==> config.mk <==
export PLATFORM = asap7
export DESIGN_NAME = cacheline_adapter
export DESIGN_NICKNAME = d
export VERILOG_FILES = /design/src/rtl/cacheline_adapter.sv
export SDC_FILE = /design/constraint.sdc
export NUM_CORES = 2
export LEC_CHECK = 0
export BUFFER_PORTS_ARGS = -buffer_cell BUFx3_ASAP7_75t_R
export CAP_MARGIN = 20
export CORE_ASPECT_RATIO = 0.9
export CORE_MARGIN = 3
export CORE_UTILIZATION = 62
export CORNER = BC
export DETAILED_ROUTE_END_ITERATION = 10
export GPL_TIMING_DRIVEN = 0
export HOLD_SLACK_MARGIN = 8.0
export PLACE_DENSITY = 0.95
export SYNTH_ARGS = -nofsm -noshare
export SYNTH_HDL_FRONTEND = slang
export SYNTH_SLANG_ARGS = --single-unit
==> constraint.sdc <==
# times in ps, capacitances in fF
create_clock -name clk -period 3730 [get_ports clk]
set_input_delay 373 -clock clk [delete_from_list [all_inputs] [get_ports clk]]
set_output_delay 373 -clock clk [all_outputs]
set_load 1 [all_outputs]
==> src/rtl/cacheline_adapter.sv <==
`default_nettype none
// ============================================================================
//  Module      : cacheline_adapter
//  Description : Converts whole-line read/write requests from the cache side
//                into multi-beat bursts on a narrower memory interface, and
//                reassembles returned read beats into a registered line.
//  Revision    : 1.0  initial release
// ============================================================================
module cacheline_adapter #(
    parameter int LINE_W  = 256,
    parameter int BURST_W = 64
) (
    input  logic               clk,
    input  logic               rst,
    // cache / arbiter side
    input  logic               read_i,
    input  logic               write_i,
    input  logic [31:0]        address_i,
    input  logic [LINE_W-1:0]  line_i,
    output logic [LINE_W-1:0]  line_o,
    output logic               resp_o,
    // memory side
    output logic               read_o,
    output logic               write_o,
    output logic [31:0]        address_o,
    output logic [BURST_W-1:0] burst_o,
    input  logic [BURST_W-1:0] burst_i,
    input  logic               resp_i
);

    localparam int c_beats      = LINE_W / BURST_W;
    localparam int c_cnt_w      = $clog2(c_beats);
    localparam int c_line_bytes = LINE_W / 8;
    // Clears the byte-within-line offset so memory always sees aligned lines
    localparam logic [31:0] c_align_mask = ~(32'(c_line_bytes) - 32'd1);

    typedef enum logic [1:0] {
        IDLE     = 2'd0,
        RD_BURST = 2'd1,
        WR_BURST = 2'd2,
        DONE     = 2'd3
    } state_t;

    state_t               r_state;
    state_t               w_next_state;
    logic [c_cnt_w-1:0]   r_cnt;
    logic [31:0]          r_addr;
    logic [LINE_W-1:0]    r_wline;
    logic [LINE_W-1:0]    r_asm;
    logic [LINE_W-1:0]    r_line_o;
    logic [LINE_W-1:0]    w_asm_next;
    logic                 w_last;

    assign w_last = (r_cnt == c_cnt_w'(c_beats - 1));
    assign line_o = r_line_o;

    // State register
    always_ff @(posedge clk or posedge rst) begin
        if (rst) begin
            r_state <= IDLE;
        end else begin
            r_state <= w_next_state;
        end
    end

    // Next-state decode and memory/requester handshake outputs
    always_comb begin
        w_next_state = r_state;
        read_o       = 1'b0;
        write_o      = 1'b0;
        resp_o       = 1'b0;
        address_o    = 32'd0;
        burst_o      = '0;
        case (r_state)
            IDLE: begin
                // read wins a tie; the losing write is simply dropped
                if (read_i) begin
                    w_next_state = RD_BURST;
                end else if (write_i) begin
                    w_next_state = WR_BURST;
                end
            end
            RD_BURST: begin
                read_o    = 1'b1;
                address_o = r_addr & c_align_mask;
                if (resp_i && w_last) begin
                    w_next_state = DONE;
                end
            end
            WR_BURST: begin
                write_o   = 1'b1;
                address_o = r_addr & c_align_mask;
                for (int b = 0; b < c_beats; b++) begin
                    if (r_cnt == c_cnt_w'(b)) begin
                        burst_o = r_wline[b*BURST_W +: BURST_W];
                    end
                end
                if (resp_i && w_last) begin
                    w_next_state = DONE;
                end
            end
            default: begin
                // DONE: single completion pulse, requests not sampled here
                resp_o       = 1'b1;
                w_next_state = IDLE;
            end
        endcase
    end

    // Assembly buffer with the incoming beat dropped into the current slot
    always_comb begin
        w_asm_next = r_asm;
        for (int b = 0; b < c_beats; b++) begin
            if (r_cnt == c_cnt_w'(b)) begin
                w_asm_next[b*BURST_W +: BURST_W] = burst_i;
            end
        end
    end

    // Request latching, beat counting and line assembly
    always_ff @(posedge clk or posedge rst) begin
        if (rst) begin
            r_cnt    <= '0;
            r_addr   <= 32'd0;
            r_wline  <= '0;
            r_asm    <= '0;
            r_line_o <= '0;
        end else begin
            case (r_state)
                IDLE: begin
                    if (read_i || write_i) begin
                        r_addr <= address_i;
                        r_cnt  <= '0;
                        if (!read_i) begin
                            r_wline <= line_i;
                        end
                    end
                end
                RD_BURST: begin
                    if (resp_i) begin
                        r_asm <= w_asm_next;
                        r_cnt <= r_cnt + 1'b1;
                        // line_o only moves once the whole line is in
                        if (w_last) begin
                            r_line_o <= w_asm_next;
                        end
                    end
                end
                WR_BURST: begin
                    if (resp_i) begin
                        r_cnt <= r_cnt + 1'b1;
                    end
                end
                default: begin
                end
            endcase
        end
    end

endmodule
`default_nettype wire

---- After elaboration in Yosys (flattened, before gate mapping) ----
Cells that the tools add are included.
operators by class
  add/sub/neg operators ................... 1
  eq/ne operators ......................... 9
  mux-type cells .......................... 20
  bitwise operators ....................... 1
  reductions and logical operators ........ 13
operator list
  kind                   number
  $mux W64               9
  $mux W32               1
  $mux W2                5
  $reduce_and A3 Y1      3
  $pmux W2 S2            2
  $eq A2 B2 Y1 const B   3
  $reduce_and A2 Y1      3
  $eq A2 B1 Y1 const B   2
  $logic_not A2 Y1       2
  $ne A2 B1 Y1 const B   2
  $mux W1                3
  $ne A3 B3 Y1 const B   1
  $reduce_or A3 Y1       1
  $add A2 B1 Y2 const B  1
  $ne A2 B2 Y1 const B   1
  $reduce_bool A2 Y1     1
  $reduce_or A2 Y1       1
  $logic_and A1 B1 Y1    1
  $logic_or A1 B1 Y1     1
  $not A1 Y1             1
storage, ports and cells
  register bits ........................... 804
  logic and storage cells ................. 50

---- Longest topological paths before layout ----
  word-level depth ........................ 6
  depth in mapped cells ................... 7

---- Worst setup path before layout ----
OpenSTA, ideal clock, no wires.
  path type ............................... register -> output
  start point ............................. register r_state[1]
  end point ............................... output port burst_o[41]
  data arrival time ....................... 165.0 ps
  data required time ...................... 3,357.0 ps
  path slack .............................. 3,192.0 ps
  stages on the path, launching flop included .. 7
  cells stage by stage .................... DFFASRHQNx1 -> BUFx6f -> INVx3 -> BUFx3 -> BUFx3 -> OA211x2 -> OA211x2
on the way
  word-level cells in the longest chain between the ends .. 2
RTL lines
  what                      RTL line  text
  start: declaration        44        state_t r_state;
  start signal: assignment  62        r_state <= w_next_state;
  $eq A2 B2 Y1              74        case (r_state)
  $mux W64                  74
  end: declaration          26        output logic [BURST_W-1:0] burst_o,
No other way between the ends.

---- Worst setup path in the final report ----
  start point ............................. register r_cnt[0]
  end point ............................... output port burst_o[0]
on the way
  word-level cells in the longest chain between the ends .. 6
  elaborated cells between the ends (all ways) .. 9
  those cells by class .................... 3 x eq/ne; 5 x mux; 1 x reduce/logical
RTL lines
  what                      RTL line  text
  start: declaration        46        logic [c_cnt_w-1:0] r_cnt;
  start signal: assignment  142       r_cnt <= r_cnt + 1'b1;
  start signal: assignment  151       r_cnt <= r_cnt + 1'b1;
  $logic_not A2 Y1          94        if (r_cnt == c_cnt_w'(b)) begin
  $mux W64 (3 in series)    94
  $mux W64 *                94
  $mux W64 *                74
Every way passes the cells marked *; elsewhere a longest branch is shown, timed or not.

==> out/qor.yml <==
sta:
  fin_ws_ps: 3066
  fmax_ghz: 1.507
  timing.final.crit_period_ps: 663.7
  fin_tns_setup_ps: 0
  fin_skew_ps: 8.051
  hold_violations: 0
  post-route-period-util: 0.1779
  tightest_slew_ps: 160.5
  grt_setup_unrepaired: "no"
  holdWs_ps: 37.89
  setup_viol: 0
  slew_headroom: 0.4986
  drv_slew: 0
floorplan:
  die_w_um: 36.92
  dieHeight_um: 33.83
  core_um2: 850.7
  die_area_um2: 1249
  io_pins: 712
  core.rowCount: 102
  start_util: 0.6271
grt:
  grt_pass1_wl_mm: 25.15
  grt_max_degree: 60
  grtUsageTotal: 0.1661
  grt.overflow.total: 0
  first_global_vias: 38263
drt:
  drcViolationCount: 0
  totalWireLength_mm: 18.23
  first_pass_iters: 5
  drtIter0Drc: 1565
  avgViaCountPerCell: 8.338
  ant_nets: 0
  vias: 45378
  wl_per_cell_um: 3.349
worst_setup_path:
  cp.arrival_ps: 291
  start_kind: "flop"
  cp.required_ps: 3357
  path_class: "reg -> out"
  cp_max_fo: 10
  cp-end-kind: "output port"
power:
  switching_share: 0.3705
  fin_total_pwr_mw: 1.596
  p_clk_frac: 0.137
  powerDensity_nw_per_um2: 2439
  p_switching_mw: 0.5912
  p_comb_frac: 0.478
  p_leak_nw: 315.5
  peakVddDrop_uv: 1223
  seqPwrFrac: 0.385
  internal_power_mw: 1.004
cts:
  cts_resized: 0
  clk_pin_slew_worst_paths_ps: 18
  tritoncts: "done"
  postCtsSetupRepairBufs: 0
  insertion_delay_ps: 75
  ctsLongestPathBuffers: 3
  htreeDepth: 2
  cts_hold_buf: 0
  cts_root_buffer: "BUFx8"
  cts_sinks: 735
  numCtsBuffers: 37
yosys:
  synthArstFlopShare: 1.000
  synth-main-ff-cell: "DFFASRHQNx1"
  ys_seq_area_frac: 0.5223
  netlist_area_um2: 533.5
  ys_ff_latch: 735
  synth_cell_types: 30
  syn_area_per_cell_um2: 0.1454
  synth_cells: 3670
  yosys_warnings: 1
layout:
  nNetsFinal: 5517
  drive_gt1_frac: 0.3513
  finalNonFillerCells: 5442
  insertedDiodeCount: 0
  area.growth.synth_to_final_pct: 22.64
place:
  place_ws_ps: 3143
  port_buffers: 700
  hpwlAfterDp_mm: 14.62
  gp_congestion: 0.6709
  dp_cells: 5377
outcome:
  status: "finished clean"
flow_run:
  cap_viol_max_count: 0
worst_hold_path:
  hold_class: "reg -> reg"
[path summary, 6_finish.rpt]
kind	start	end	slack, ps	depth (start not counted)
max in group asynchronous	rst	line_o[124]	3178	6
max reg2reg	r_cnt[0]	line_o[9]	3510	6
max	r_cnt[0]	burst_o[0]	3066	6
min	r_asm[62]	r_asm[62]	38	1
min in group asynchronous	rst	r_wline[112]	317	2
min reg2reg	r_asm[62]	r_asm[62]	38	1
[flip-flops by register name, indices dropped and copies added, names as in the netlist]
signal   flops
r_cnt        2
line_o     256
r_wline    256
r_state      2
r_asm      192
r_addr      27
[layout make-up]
type | count | area, um^2
Buffer | 387 | 32.32
Clock buffer | 53 | 14.49
Clock inverter | 12 | 1.123
Fill cell | 3601 | 196.4
Inverter | 707 | 30.98
Multi-Input combinational cell | 1839 | 191.5
Sequential cell | 735 | 278.6
Tap cell | 256 | 7.465
Tie cell | 740 | 32.37
Timing Repair Buffer | 713 | 65.41
[power groups by stage]
| stage | combinational, mW | sequential (mW) | clock [mW] |
|---|---|---|---|
| finish | 0.763 | 0.615 | 0.218 |
| global route | 0.786 | 0.620 | 0.224 |
| CTS | 0.753 | 0.614 | 0.216 |
| detailed placement | 0.749 | 0.621 | 0 |
| global placement | 0.734 | 0.650 | 0 |
| floorplan | 0.535 | 0.634 | 0 |
[worst max-delay path, cell delays in order (launching register included)]
cell	delay, ps
DFFASRHQNx1	50
BUFx6f	21
BUFx2	29
BUFx2	34
OA211x2	36
OA21x2	21
BUFx3	16
[through the flow]
| stage | area [um^2] | util |
|---|---|---|
| detailed placement | 638.6 | 0.7508 |
| global placement | 634.4 | 0.7458 |
| finish | 654.3 | 0.7691 |
| global route | 654.3 | 0.7691 |
| floorplan | 565.7 | - |
| CTS | 654.3 | 0.7691 |
[cells by family after synthesis]
kind of cell / after synthesis / share of synthesized area
other: 2 / 0.0001640
buffers and inverters: 1094 / 0.1186
and+or+nand+nor: 842 / 0.1594
xor gates and xnor gates: 2 / 0.0006013
AOI/OAI and AO/OA: 995 / 0.1989
DFF: 735 / 0.5223
[synthesized netlist by cell type (all sizes together) (30+ instances only)]
cell,count,share of area
DFFASRHQN,735,0.52
INV,707,0.058
OR4,532,0.10
OA21,461,0.088
BUF,387,0.061
OAI21,224,0.049
OA211,129,0.028
AO21,114,0.019
OR5,109,0.024
AOI21,65,0.014
NOR2,49,0.0080
OR3,46,0.0075
NAND2,40,0.0068
AND2,30,0.0049
[per-layer routing]
metal	track usage	wire, um	vias to the layer above
M5	0.09079	1720	53
M7	0	6	-
M1	-	-	14753
M4	0.09804	4249	852
M2	0.3509	4564	23605
M6	0	27	4
M3	0.2919	7655	6111
[placed cells by master, fill, tap and decap left out, drive strengths merged]
cell type,n
OR5,109
DFFASRHQN,735
XOR2,1
AND5,1
OR2,29
AO21,114
BUF,1153
INV,719
AO31,1
XNOR2,1
OR3,46
AO32,1
NAND2,40
AOI21,65
OA211,129
AND3,4
TIEHI,735
AND2,30
OAI21,224
TIELO,5
AND4,2
OR4,532
NOR2,49
OA21,461
Note: power is estimated with default switching activity, not from simulation.
